**config.mk**
```make
export PLATFORM = asap7
export DESIGN_NAME = dct_quant_zigzag
export DESIGN_NICKNAME = d
export VERILOG_FILES = /design/src/rtl/dct_quant_zigzag.sv
export SDC_FILE = /design/constraint.sdc
export NUM_CORES = 1
export LEC_CHECK = 0
export ABC_AREA = 1
export BUFFER_PORTS_ARGS = -buffer_cell BUFx3_ASAP7_75t_R
export CORE_AREA = 1.5 1.5 26.4 26.6
export CORNER = BC
export DETAILED_ROUTE_END_ITERATION = 10
export DIE_AREA = 0 0 27.9 28.1
export PLACE_DENSITY_LB_ADDON = 0.3
export RECOVER_POWER = 50
export SYNTH_ARGS = -nofsm -noshare
export SYNTH_HDL_FRONTEND = slang
export SYNTH_SLANG_ARGS = --single-unit
export TNS_END_PERCENT = 30
```
**constraint.sdc**
```tcl
# times in ps, capacitances in fF
create_clock -name clock -period 500 [get_ports clock]
set_input_delay 25 -clock clock [delete_from_list [all_inputs] [get_ports clock]]
set_output_delay 25 -clock clock [all_outputs]
set_load 0.5 [all_outputs]
```
**src/rtl/dct_quant_zigzag.sv**
```systemverilog
// dct_quant_zigzag
//
// Reads one 8x8 block of signed DCT coefficients from the coefficient EBR in
// JPEG zigzag order. Each coefficient is multiplied by a 16-bit reciprocal
// quantizer, rounded half away from zero, saturated to OUT_WIDTH bits and
// presented to the entropy coder one word at a time.
//
// Ports
//   clock, reset    : single clock, asynchronous active-high reset
//   start           : one-cycle pulse, a block is resident (ignored unless idle)
//   busy            : high from accepted start until the done cycle ends
//   done            : one-cycle pulse after the 64th accepted word
//   fetch_addr/clk  : coefficient EBR read port (registered read, 1 cycle)
//   fetch_data      : EBR dout, signed
//   recip_addr      : reciprocal table address, mirrors fetch_addr
//   recip_data      : reciprocal table dout, unsigned round(2^16/Q)
//   out_data        : quantized coefficient, signed
//   out_index       : zigzag position k of out_data
//   out_valid/ready : output handshake
//   state_dbg       : current FSM state, for observation only
//
// Handshake: out_valid, once raised, stays high with out_data and out_index
// frozen until a rising clock edge sees out_valid && out_ready; that edge is
// the transfer. out_valid only drops without a transfer on reset.

module dct_quant_zigzag #(
    parameter int COEF_WIDTH  = 16,
    parameter int RECIP_WIDTH = 16,
    parameter int OUT_WIDTH   = 12
) (
    input  logic                   clock,
    input  logic                   reset,
    input  logic                   start,
    output logic                   busy,
    output logic [5:0]             fetch_addr,
    output logic                   fetch_clk,
    input  logic [COEF_WIDTH-1:0]  fetch_data,
    output logic [5:0]             recip_addr,
    input  logic [RECIP_WIDTH-1:0] recip_data,
    output logic [OUT_WIDTH-1:0]   out_data,
    output logic [5:0]             out_index,
    output logic                   out_valid,
    input  logic                   out_ready,
    output logic                   done,
    output logic [2:0]             state_dbg
);

    localparam logic [2:0] S_IDLE = 3'd0;
    localparam logic [2:0] S_ADDR = 3'd1;
    localparam logic [2:0] S_READ = 3'd2;
    localparam logic [2:0] S_MULT = 3'd3;
    localparam logic [2:0] S_OUT  = 3'd4;
    localparam logic [2:0] S_DONE = 3'd5;

    // Product width: signed coefficient times zero-extended reciprocal.
    localparam int PW        = COEF_WIDTH + RECIP_WIDTH + 1;
    localparam int FRAC_BITS = 16;

    localparam logic [PW-1:0] PW_ONE     = PW'(1);
    localparam logic [PW-1:0] ROUND_HALF = PW_ONE << (FRAC_BITS - 1);
    localparam logic [PW-1:0] POS_LIMIT  = (PW_ONE << (OUT_WIDTH - 1)) - PW_ONE;
    localparam logic [PW-1:0] NEG_LIMIT  = PW_ONE << (OUT_WIDTH - 1);

    logic [2:0]           state_q, state_d;
    logic [5:0]           k_q, k_d;
    logic [5:0]           fetch_addr_q, fetch_addr_d;
    logic                 busy_q, busy_d;
    logic [PW-1:0]        prod_q, prod_d;
    logic [OUT_WIDTH-1:0] out_data_q, out_data_d;
    logic [5:0]           out_index_q, out_index_d;
    logic                 out_valid_q, out_valid_d;

    logic [PW-1:0]        coef_ext;
    logic [PW-1:0]        recip_ext;
    logic                 prod_neg;
    logic [PW-1:0]        prod_mag;
    logic [PW-1:0]        prod_rnd;
    logic [PW-1:0]        q_mag;
    logic [OUT_WIDTH-1:0] q_sat;

    // JPEG zigzag: position k -> row-major index r*8+c.
    function automatic logic [5:0] zz(input logic [5:0] k);
        logic [5:0] a;
        case (k)
            6'd0:  a = 6'd0;   6'd1:  a = 6'd1;   6'd2:  a = 6'd8;   6'd3:  a = 6'd16;
            6'd4:  a = 6'd9;   6'd5:  a = 6'd2;   6'd6:  a = 6'd3;   6'd7:  a = 6'd10;
            6'd8:  a = 6'd17;  6'd9:  a = 6'd24;  6'd10: a = 6'd32;  6'd11: a = 6'd25;
            6'd12: a = 6'd18;  6'd13: a = 6'd11;  6'd14: a = 6'd4;   6'd15: a = 6'd5;
            6'd16: a = 6'd12;  6'd17: a = 6'd19;  6'd18: a = 6'd26;  6'd19: a = 6'd33;
            6'd20: a = 6'd40;  6'd21: a = 6'd48;  6'd22: a = 6'd41;  6'd23: a = 6'd34;
            6'd24: a = 6'd27;  6'd25: a = 6'd20;  6'd26: a = 6'd13;  6'd27: a = 6'd6;
            6'd28: a = 6'd7;   6'd29: a = 6'd14;  6'd30: a = 6'd21;  6'd31: a = 6'd28;
            6'd32: a = 6'd35;  6'd33: a = 6'd42;  6'd34: a = 6'd49;  6'd35: a = 6'd56;
            6'd36: a = 6'd57;  6'd37: a = 6'd50;  6'd38: a = 6'd43;  6'd39: a = 6'd36;
            6'd40: a = 6'd29;  6'd41: a = 6'd22;  6'd42: a = 6'd15;  6'd43: a = 6'd23;
            6'd44: a = 6'd30;  6'd45: a = 6'd37;  6'd46: a = 6'd44;  6'd47: a = 6'd51;
            6'd48: a = 6'd58;  6'd49: a = 6'd59;  6'd50: a = 6'd52;  6'd51: a = 6'd45;
            6'd52: a = 6'd38;  6'd53: a = 6'd31;  6'd54: a = 6'd39;  6'd55: a = 6'd46;
            6'd56: a = 6'd53;  6'd57: a = 6'd60;  6'd58: a = 6'd61;  6'd59: a = 6'd54;
            6'd60: a = 6'd47;  6'd61: a = 6'd55;  6'd62: a = 6'd62;  6'd63: a = 6'd63;
            default: a = 6'd0;
        endcase
        return a;
    endfunction

    // Operands widened to the product width so the low PW bits of an
    // unsigned multiply are the exact two's-complement product.
    assign coef_ext  = {{(PW-COEF_WIDTH){fetch_data[COEF_WIDTH-1]}}, fetch_data};
    assign recip_ext = {{(PW-RECIP_WIDTH){1'b0}}, recip_data};

    // Round half away from zero on the magnitude, then restore sign and clamp.
    always_comb begin
        prod_neg = prod_q[PW-1];
        prod_mag = prod_neg ? (~prod_q + PW_ONE) : prod_q;
        prod_rnd = prod_mag + ROUND_HALF;
        q_mag    = prod_rnd >> FRAC_BITS;
        q_sat    = '0;
        if (prod_neg) begin
            if (q_mag > NEG_LIMIT) begin
                q_sat = OUT_WIDTH'(NEG_LIMIT);
            end else begin
                q_sat = OUT_WIDTH'(~q_mag + PW_ONE);
            end
        end else begin
            if (q_mag > POS_LIMIT) begin
                q_sat = OUT_WIDTH'(POS_LIMIT);
            end else begin
                q_sat = OUT_WIDTH'(q_mag);
            end
        end
    end

    always_comb begin
        state_d      = state_q;
        k_d          = k_q;
        fetch_addr_d = fetch_addr_q;
        busy_d       = busy_q;
        prod_d       = prod_q;
        out_data_d   = out_data_q;
        out_index_d  = out_index_q;
        out_valid_d  = out_valid_q;

        case (state_q)
            S_IDLE: begin
                if (start) begin
                    k_d          = 6'd0;
                    fetch_addr_d = zz(6'd0);
                    busy_d       = 1'b1;
                    state_d      = S_ADDR;
                end
            end
            // The EBR registers fetch_addr on the edge leaving this state.
            S_ADDR: state_d = S_READ;
            S_READ: begin
                prod_d  = coef_ext * recip_ext;
                state_d = S_MULT;
            end
            S_MULT: begin
                out_data_d  = q_sat;
                out_index_d = k_q;
                out_valid_d = 1'b1;
                state_d     = S_OUT;
            end
            S_OUT: begin
                if (out_valid_q && out_ready) begin
                    out_valid_d = 1'b0;
                    if (k_q == 6'd63) begin
                        state_d = S_DONE;
                    end else begin
                        k_d          = k_q + 6'd1;
                        fetch_addr_d = zz(k_q + 6'd1);
                        state_d      = S_ADDR;
                    end
                end
            end
            // start is not looked at here, so a start coincident with done is dropped.
            S_DONE: begin
                busy_d  = 1'b0;
                state_d = S_IDLE;
            end
            default: begin
                busy_d      = 1'b0;
                out_valid_d = 1'b0;
                state_d     = S_IDLE;
            end
        endcase
    end

    always_ff @(posedge clock or posedge reset) begin
        if (reset) begin
            state_q      <= S_IDLE;
            k_q          <= 6'd0;
            fetch_addr_q <= 6'd0;
            busy_q       <= 1'b0;
            prod_q       <= '0;
            out_data_q   <= '0;
            out_index_q  <= 6'd0;
            out_valid_q  <= 1'b0;
        end else begin
            state_q      <= state_d;
            k_q          <= k_d;
            fetch_addr_q <= fetch_addr_d;
            busy_q       <= busy_d;
            prod_q       <= prod_d;
            out_data_q   <= out_data_d;
            out_index_q  <= out_index_d;
            out_valid_q  <= out_valid_d;
        end
    end

    assign fetch_clk  = clock;
    assign fetch_addr = fetch_addr_q;
    assign recip_addr = fetch_addr_q;
    assign busy       = busy_q;
    assign done       = (state_q == S_DONE);
    assign out_data   = out_data_q;
    assign out_index  = out_index_q;
    assign out_valid  = out_valid_q;
    assign state_dbg  = state_q;

endmodule

```
# Yosys cells after proc, flatten, opt, wreduce, memory -nomap -nowiden
# Memory sizes are Yosys's and may differ from the RTL's.
# Cells that the tools add are included.
# classes
eq_ne,9
n_addsub,4
reduce_logical,9
order_cmp,2
multipliers,1
n_bitwise,4
muxes,19
# ops
operator,n
12-bit 2-to-1 mux,3
"33-bit by 1-bit adder with 33-bit output, second input constant",1
"33-bit by 16-bit adder with 33-bit output, second input constant",1
16-bit by 17-bit multiplier with 33-bit output,1
33-bit 2-to-1 mux,1
33-bit inverter,1
6-bit 2-to-1 mux,5
6-bit one-hot mux with 2 select lines,2
"17-bit by 11-bit > comparator with 1-bit output, second input constant",1
"17-bit by 12-bit > comparator with 1-bit output, second input constant",1
3-bit one-hot mux with 5 select lines,1
"12-bit by 1-bit adder with 12-bit output, second input constant",1
12-bit inverter,1
3-bit 2-to-1 mux,3
4-bit OR reduction,2
"6-bit by 1-bit adder with 6-bit output, second input constant",1
"3-bit by 2-bit equality test with 1-bit output, second input constant",2
"3-bit equality test, second input constant",2
"6-bit equality test, second input constant",1
"2-bit inequality test, second input constant",3
2-bit AND reduction,3
4-bit AND reduction,1
"3-bit by 1-bit equality test with 1-bit output, second input constant",1
3-bit zero test,1
6 further kinds,8
# totals
in_bits,36
wordCells,57
out_inout_bits,37
rom_bits,384
reg_bits,68
mem_count,1
# memory_table
memory,words,width,read_ports,rd_ports_with_merged_regs,write_ports,line_no,text
(name not given),64,6,1,0,0,84,case (k)

# Depth between registers and ports, before layout
# Gate-level depths: netlist of run 1.
# depth
word_depth,8
ltp_mapped,25
mapped_depth_nobuf,24

==> results_dict.tcl, run 1 <==
set metrics [dict create \
    outcome "finished with violations" \
    violations "capacitance limit, slew limit" \
    die_y_um 28.1 \
    syn_inst 1753 \
    finalCritPeriodShare_pct 96.4 \
    period_needed_ps 482 \
    postLayoutCoreUtil_pct 35.9 \
    portBuffers 72 \
    root_buffer "BUFx8" \
    synth_warnings 1 \
    vias 13284 \
    firstDrtPassIters 4 \
    drive_above_1_share_pct 36.4 \
    finalNetCount 2220 \
    htree_levels 3 \
    slowest_stage "FAx1" \
    worst_setup_path_end_kind "flip-flop" \
    arrival_ps 507 \
    dr.first_iter.drc_count 311 \
    grt_setup_unrepaired "true" \
    ys_ff_latch 68 \
    synthArstFlopShare_pct 100 \
    worstSetupPathType "input pin to flip-flop" \
    worst_pin_slew_ps 425 \
    cts.clk_slew.worst_paths_ps 12 \
    grt_pass1_vias 13404 \
    cts_tree "built" \
    synthesis.area_um2 196 \
    hold_class "input pin to flip-flop" \
    die_area_um2 784 \
    cp.required_ps 525 \
    slowest_delay_ps 43 \
    clock_skew_ps 3.33 \
    hold_viol_final 0 \
    synth.avg_cell_area_um2 0.112 \
    ys_types 41 \
    wirelength_mm 3.78 \
    num_antenna_cells 0 \
    synthToLayoutAreaGrowth_pct 13.3 \
    yosysSeqAreaShare_pct 13.2 \
    start_kind "input pin" \
    path_cells "BUFx3 > BUFx3 > AND2x2 > FAx1 > INVx1 > FAx1 > INVx1 > FAx1 > INVx1 > FAx1 > INVx1 > FAx1 > INVx1 > FAx1 > XOR2x2 > INVx1 > OA21x2 > INVx1 > AOI21x1 > OAI21x1 > AOI21x1 > OAI21x1 > XNOR2x2 > OAI21x1" \
    cp_top_family "adder cells" \
    relSlewSlack_pct -32.7 \
    grt_max_degree 69 \
    vias_per_cell 6.09 \
    antenna_left 0 \
    max_freq_mhz 2080 \
    gr-total-overflow 0 \
    cp_num_buf_inv 9 \
    die_x_um 27.9 \
    synth_top_flop_cell "DFFASRHQNx1" \
    numCtsBuffers 9 \
    path_common_cell "INVx1" \
    start_util_pct 31.7 \
    coreArea_um2 617 \
    r2r_slack_ps 118 \
    place_congestion 0.572 \
    maxCapViolations 1 \
    pin_count 73 \
    clk_latency_ps 41 \
    slew_viol_final 69 \
    dp_hpwl_mm 3.38 \
    grt_util_all_layers_pct 6.11 \
    path_max_fanout 9 \
    wl_per_cell_um 1.73 \
    final-setup-viol-count 0 \
    drc 0 \
    rows 92 \
    grt_first_pass_wirelength_mm 6.49 \
    clockBufferDepth 2 \
]
-- path summary, 6_finish.rpt --
| kind | from | endpoint | cells past startpoint |
|---|---|---|---|
| setup / recovery | recip_data[13] | prod_q[25]$_DFFE_PP0P_ | 24 |
| hold / removal | start | busy$_DFFE_PP0P_ | 3 |
| setup reg to reg | prod_q[32]$_DFFE_PP0P_ | out_data[5]$_DFFE_PP0P_ | 15 |
| hold reg to reg | fetch_addr[5]$_DFFE_PP0P_ | fetch_addr[5]$_DFFE_PP0P_ | 1 |
| max in group asynchronous | reset | prod_q[25]$_DFFE_PP0P_ | 2 |
| min in group asynchronous | reset | prod_q[1]$_DFFE_PP0P_ | 2 |
-- layout by cell type, fill, tap and decap left out, types with 3 or more instances in the layout --
cell	n
AND2x2	269
AND2x4	5
AND3x1	48
AND4x1	5
AO21x1	102
AO221x1	5
AO22x1	7
AO32x1	9
AOI21x1	44
AOI22x1	8
BUFx2	16
BUFx3	216
BUFx4f	3
BUFx6f	8
BUFx8	9
DFFASRHQNx1	68
FAx1	191
INVx1	411
NAND2x1	98
NAND2x2	10
NAND3x1	8
NAND3x2	4
NOR2x1	131
NOR2x2	6
NOR3x1	5
NOR3x2	3
OA211x2	6
OA21x2	22
OAI21x1	46
OAI22x1	7
OR2x2	3
TIEHIx1	68
XNOR2x2	18
XOR2x2	124
-- cell usage after synthesis (6+ instances only) --
cell / count / area share, %
AND2x2: 274 / 12
AND3x1: 48 / 2.1
AO21x1: 102 / 4.6
AO22x1: 7 / 0.47
AO32x1: 9 / 0.54
AOI21x1: 44 / 2.6
AOI22x1: 8 / 0.60
BUFx2: 72 / 2.7
DFFASRHQNx1: 68 / 13
FAx1: 191 / 20
INVx1: 412 / 9.2
NAND2x1: 98 / 4.4
NAND2x2: 10 / 0.74
NAND3x1: 8 / 0.66
NOR2x1: 131 / 5.9
NOR2x2: 6 / 0.45
OA211x2: 6 / 0.36
OA21x2: 22 / 1.1
OAI21x1: 46 / 2.7
OAI22x1: 7 / 0.52
XNOR2x2: 18 / 1.5
XOR2x2: 124 / 10
-- per-layer routing --
metal / part of all wire (%) / global-route usage [%] / vias to the layer above / wire length [um]
M6: 0 / 0 / 0 / 0
M5: 1.9 / 1.09 / 0 / 71
M2: 40 / 14.5 / 7593 / 1520
M3: 53 / 13.2 / 440 / 1990
M4: 5.2 / 0.746 / 47 / 196
M1: - / - / 5204 / -
M7: 0 / 0 / - / 0
-- flip-flops by register name, indices dropped and copies added (netlist names) --
name        cells
prod_q         33
out_data       12
fetch_addr      6
k_q             6
out_index       6
state_dbg       3
busy            1
out_valid       1
-- per-stage QoR --
| stage | setup WS (ps) | instance area (um2) | hold slack, ps | instances | setup TNS [ps] |
|---|---|---|---|---|---|
| after detailed placement | -33.0 | 219 | 34.0 | 2159 | -440 |
| after floorplan | -12.2 | 200 | 30.4 | 1820 | -70.9 |
| after global routing | -1.72 | 222 | 10.5 | 2182 | -4.84 |
| after global placement | -27.4 | 219 | 34.0 | 2159 | -354 |
| after CTS | 11.2 | 221 | 10.6 | 2176 | 0 |
| final | 18.1 | 222 | 13.2 | 2182 | 0 |
-- worst register-to-register path, stage by stage (launching register included) --
cell and delay (ps):
DFFASRHQNx1 48, INVx1 54, OAI21x1 32, NAND2x2 17, AOI21x1 16, NAND2x2 19, XOR2x1 29, NOR2x2 16
NAND2x2 14, NOR2x2 15, NAND3x2 20, NOR3x2 19, NAND3x2 15, AOI21x1 30, NAND3x1 23, AOI21x1 9
-- kinds of logic after synthesis --
logic type                 synth area share [%]
and+or+nand+nor                            28.7
buffers and inverters                      12.3
AOI/OAI and AO/OA                          14.0
adders and majority gates                  20.1
xor gates and xnor gates                   11.8
DFF                                        13.2
other                                    0.0223
-- cell type report --
class	count	area, um2
fillers	3159	395
multi-input cells	1195	146
flip-flops and latches	68	25.8
repair buffers	237	21.1
inverters	413	18.1
well taps	184	5.37
tie cells	68	2.97
clock buffers	15	2.10
clock inverters	2	0.146
-- timing repair --
action	CTS	global route
resized for setup	0	2
hold endpoints to repair	1	0
setup buffers	0	6
hold buffers	1	0
endpoints found under the setup margin	0	12
Power of run 1 is left out: the tool's default activity adds up to more than one toggle a clock period on the data nets, which glitch-free logic cannot reach.
==> inputs of run 2 (changes only) <==
clock period = 460 ps   (was 500 ps; I/O delays follow)
==> results_dict.tcl, run 2 (synthesis results as in run 1) <==
set metrics [dict create \
    gr-total-overflow 0 \
    grt_util_all_layers_pct 6.13 \
    drive_above_1_share_pct 38.8 \
    wirelength_mm 3.84 \
    die_x_um 27.9 \
    synthToLayoutAreaGrowth_pct 18.4 \
    die_y_um 28.1 \
    finalNetCount 2283 \
    max_freq_mhz 2140 \
    die_area_um2 784 \
    drc 0 \
    relSlewSlack_pct -32.2 \
    cp.required_ps 485 \
    cp_num_cells 22 \
    violations "capacitance limit, slew limit, setup timing" \
    clock_skew_ps 3.40 \
    clk_latency_ps 42 \
    slowest_delay_ps 46 \
    coreArea_um2 617 \
    htree_levels 3 \
    path_common_cell "FAx1" \
    hold_viol_final 0 \
    dr.first_iter.drc_count 283 \
    place_congestion 0.579 \
    start_kind "input pin" \
    r2r-end "out_data[2]$_DFFE_PP0P_" \
    hold_class "input pin to flip-flop" \
    final_area_um2 232 \
    cp_num_buf_inv 7 \
    wl_per_cell_um 1.71 \
    largest_reg_flops 33 \
    rows 92 \
    dp_hpwl_mm 3.40 \
    regMostFlops "prod_q" \
    layout_common_cells "INVx1, AND2x2, BUFx3, FAx1, NOR2x1" \
    worstSetupPathType "input pin to flip-flop" \
    clockBufferDepth 2 \
    pin_count 73 \
    grt_setup_unrepaired "true" \
    final-setup-viol-count 8 \
    grt_max_degree 69 \
    finalCritPeriodShare_pct 102 \
    grt_first_pass_wirelength_mm 6.48 \
    vias_per_cell 6.08 \
    period_needed_ps 467 \
    firstDrtPassIters 4 \
    arrival_ps 492 \
    antenna_left 0 \
    startpoint "recip_data[12]" \
    start_util_pct 31.7 \
    layout_setup_ws_ps -7.20 \
    numCtsBuffers 9 \
    worst_r2r_path_depth 15 \
    timing.rr.start "prod_q[15]$_DFFE_PP0P_" \
    setup_tns_ps -30.6 \
    cts.clk_slew.worst_paths_ps 13 \
    outcome "finished with violations" \
    slew_viol_final 69 \
    num_antenna_cells 0 \
    maxCapViolations 1 \
    path_cells "BUFx12f > AND2x4 > FAx1 > INVx1 > FAx1 > BUFx3 > FAx1 > FAx1 > INVx1 > FAx1 > INVx1 > FAx1 > BUFx3 > XOR2x2 > AO21x1 > BUFx3 > AOI21x1 > OAI21x1 > AOI21x1 > OAI21x1 > XNOR2x2 > OAI21x1" \
    vias 13655 \
    root_buffer "BUFx8" \
    worst_setup_path_end_kind "flip-flop" \
    final_common_cell "INVx1" \
    portBuffers 72 \
    cp_top_family "adder cells" \
    path_max_fanout 6 \
    placed_cell_area_um2 224 \
    r2r_slack_ps 82 \
    critPathCapture "prod_q[25]$_DFFE_PP0P_" \
    worst_pin_slew_ps 423 \
    grt_pass1_vias 13533 \
    cts_tree "built" \
    slowest_stage "FAx1" \
]
## run 2: cell count changes in the layout (fill, tap and decap cells not counted), sizes merged
cell / previous run / this run
BUF: 252 / 313
INV: 415 / 417
## run 2: worst min-delay path by stage
| stage | startpoint | end | slack, ps | cells past startpoint |
|---|---|---|---|---|
| final | start | busy$_DFFE_PP0P_ | 11 | 3 |
| after detailed placement | clock | fetch_clk | 32 | 1 |
| after CTS | start | busy$_DFFE_PP0P_ | 8 | 3 |
| after global routing | start | busy$_DFFE_PP0P_ | 9 | 3 |
| after global placement | clock | fetch_clk | 32 | 1 |
| after floorplan | start | busy$_DFFE_PP0P_ | 28 | 1 |
## run 2: cell type report
| type | instances | area [um2] |
|---|---|---|
| Clock inverter | 4 | 0.292 |
| Tap cell | 184 | 5.37 |
| Sequential cell | 68 | 25.8 |
| Tie cell | 68 | 2.97 |
| Multi-Input combinational cell | 1195 | 148 |
| Fill cell | 3116 | 385 |
| Inverter | 413 | 18.2 |
| Clock buffer | 13 | 1.98 |
| Timing Repair Buffer | 300 | 29.6 |
## run 2: layer usage
| layer | wire length, um | track usage (%) | up-vias |
|---|---|---|---|
| M1 | - | - | 5332 |
| M2 | 1540 | 14.5 | 7842 |
| M3 | 2040 | 13.3 | 437 |
| M4 | 200 | 0.712 | 44 |
| M5 | 63 | 1.07 | 0 |
| M6 | 0 | 0 | 0 |
| M7 | 0 | 0 | - |
## run 2: what timing repair did
action	CTS	global route
gates resized for setup	68	22
endpoints found under the setup margin	16	19
pin swaps	61	64
cloned	0	1
setup buffers	12	10
hold endpoints to repair	1	0
hold buffers	1	0
## run 2: tightest hold or removal path, cell delays in order
cell,delay [ps]
BUFx2,11
BUFx3,12
AO32x1,17
## run 2: per-stage QoR
stage	worst slack (ps)	utilization, %	hold slack (ps)	std cells
after global placement	-61.7	36.2	32.0	2205
after global routing	-28.7	37.6	8.81	2245
after floorplan	-50.2	-	28.4	1820
after CTS	-6.36	37.3	8.00	2234
final	-7.20	37.6	10.8	2245
after detailed placement	-67.2	36.2	32.0	2205
Power of run 2 is left out for the same reason.
==> inputs of run 3 (changes only) <==
ABC_AREA = unset   (was 1)
CORE_AREA = 1.5 1.5 26.5 26.7   (was 1.5 1.5 26.4 26.6)
DIE_AREA = 0 0 28 28.2   (was 0 0 27.9 28.1)
==> results_dict.tcl, run 3 <==
set metrics [dict create \
    drc 0 \
    clockBufferDepth 2 \
    path_max_fanout 3 \
    n_fill_cell 3072 \
    yosysSeqAreaShare_pct 13.0 \
    synth_commonest_cells "INVx1, AND2x2, FAx1, BUFx2, XNOR2x2" \
    maxCapViolations 1 \
    largest_reg_flops 33 \
    synth_area_leaders "FAx1, DFFASRHQNx1, AND2x2, INVx1, XNOR2x2" \
    cts_tree "built" \
    layout_setup_ws_ps -49.9 \
    synth.avg_cell_area_um2 0.114 \
    synthesis.area_um2 198 \
    coreArea_um2 620 \
    cp.required_ps 487 \
    firstDrtPassIters 4 \
    vias 14056 \
    layout_common_cells "INVx1, BUFx3, AND2x2, FAx1, XNOR2x2" \
    clock_skew_ps 2.45 \
    slew_viol_final 69 \
    die_y_um 28.2 \
    final_common_cell "INVx1" \
    wirelength_mm 3.86 \
    place_congestion 0.555 \
    synth_top_area_cell "FAx1" \
    finalNetCount 2276 \
    htree_levels 3 \
    num_antenna_cells 0 \
    syn_inst 1738 \
    drive_above_1_share_pct 45.9 \
    rows 92 \
    grt_setup_unrepaired "true" \
    worst_setup_path_end_kind "flip-flop" \
    placed_cell_area_um2 226 \
    vias_per_cell 6.28 \
    power_leakage_nw 168 \
    power_density_mw_per_mm2 30700 \
    antenna_left 0 \
    outcome "finished with violations" \
    final-setup-viol-count 21 \
    regMostFlops "prod_q" \
    dr.first_iter.drc_count 293 \
    clk_latency_ps 42 \
    grt_pass1_vias 13664 \
    relSlewSlack_pct -31.6 \
    grt_max_degree 69 \
    root_buffer "BUFx8" \
    synth.most_common_cell "INVx1" \
    cts.clk_slew.worst_paths_ps 13 \
    portBuffers 72 \
    synth_top_flop_cell "DFFASRHQNx1" \
    period_needed_ps 510 \
    dp_slack_ps -114 \
    synth_warnings 1 \
    gr-total-overflow 0 \
    pin_count 73 \
    ys_ff_latch 68 \
    die_area_um2 790 \
    hold_viol_final 0 \
    max_freq_mhz 1960 \
    synthToLayoutAreaGrowth_pct 17.6 \
    finalCritPeriodShare_pct 111 \
    start_util_pct 31.9 \
    die_x_um 28 \
    worst_pin_slew_ps 421 \
    hold_class "input pin to flip-flop" \
    grt_util_all_layers_pct 6.09 \
    violations "capacitance limit, slew limit, setup timing" \
    final_area_um2 232 \
    yosysTopAreaCellShare_pct 19.7 \
    numCtsBuffers 9 \
    setup_tns_ps -701 \
    dp_hpwl_mm 3.39 \
    worstSetupPathType "input pin to flip-flop" \
    wl_per_cell_um 1.72 \
    synthArstFlopShare_pct 100 \
    ys_types 54 \
    ir_worst_vdd_uv 11900 \
    arrival_ps 537 \
    grt_first_pass_wirelength_mm 6.58 \
    start_kind "input pin" \
]
-- run 3: power breakdown --
group	switching (mW)	total [mW]	internal, mW
Clock	0.101	0.205	0.103
Combinational	2.68	6.46	3.77
Sequential	0.0966	0.468	0.371
-- run 3: worst paths after layout --
path	start	cells past startpoint	endpoint	slack [ps]
worst max-delay path	recip_data[8]	25	prod_q[24]$_DFFE_PP0P_	-50
max in group asynchronous	reset	2	prod_q[23]$_DFFE_PP0P_	306
worst min-delay path	start	2	state_dbg[2]$_DFFE_PP0P_	6
worst max register to register	prod_q[8]$_DFFE_PP0P_	11	out_data[7]$_DFFE_PP0P_	70
worst min register to register	fetch_addr[2]$_DFFE_PP0P_	1	fetch_addr[2]$_DFFE_PP0P_	38
min in group asynchronous	reset	2	prod_q[2]$_DFFE_PP0P_	88
-- run 3: logic make-up after synthesis --
kind of cell / after synthesis / synth area share [%]
xor gates and xnor gates: 134 / 10.9
AOI/OAI and AO/OA: 250 / 14.7
and+or+nand+nor: 602 / 27.8
adders and majority gates: 217 / 21.5
DFF: 68 / 13.0
buffers and inverters: 466 / 12.2
other: 1 / 0.0221
-- run 3: metrics by stage --
stage / hold slack [ps] / util [%] / std cells / power [mW]
floorplan: 31.6 / - / 1805 / 5.38
global placement: 32.0 / 36.5 / 2199 / 6.73
detailed placement: 32.0 / 36.5 / 2199 / 6.77
CTS: 3.18 / 37.2 / 2227 / 7.08
global route: 2.62 / 37.5 / 2238 / 7.45
finish: 6.01 / 37.5 / 2238 / 7.13
-- run 3: final cells by class --
| type | instances | area (um2) | share of cell area (%) |
|---|---|---|---|
| Sequential cell | 68 | 25.8 | 11.1 |
| Multi-Input combinational cell | 1203 | 149 | 64.0 |
| Timing Repair Buffer | 339 | 31.4 | 13.5 |
| Tie cell | 68 | 2.97 | 1.28 |
| Tap cell | 184 | 5.37 | 2.31 |
| Clock buffer | 10 | 1.66 | 0.715 |
| Clock inverter | 7 | 0.685 | 0.295 |
| Inverter | 359 | 15.7 | 6.77 |
-- run 3: what timing repair did --
action / CTS / global route
setup buffers: 11 / 11
hold buffers: 1 / 0
pin swaps: 32 / 68
gates resized for setup: 28 / 21
endpoints found under the hold margin: 1 / 0
setup endpoints to repair: 21 / 24
-- run 3: per-layer routing --
metal / vias up / GRT usage [%] / routed length [um]
M5: 0 / 0.972 / 53
M4: 35 / 0.862 / 192
M3: 452 / 12.8 / 1990
M2: 8064 / 14.8 / 1620
M1: 5505 / - / -
M6: 0 / 0 / 0
M7: - / 0 / 0
-- run 3: critical path, cell delays in order --
cell and delay (ps):
BUFx3 13, BUFx3 15, AND2x2 16, FAx1 32, INVx1 13, FAx1 30
INVx1 13, FAx1 30, BUFx3 18, XOR2x2 26, FAx1 27, INVx1 12
FAx1 41, BUFx3 18, OR2x2 19, MAJx2 21, AND2x2 15, AO21x1 16
MAJx2 20, OR2x2 16, AO21x2 20, OA211x2 25, OR2x2 20, XNOR2x2 21
OA21x2 14
No activity file was read; power rests on OpenSTA's default activity.
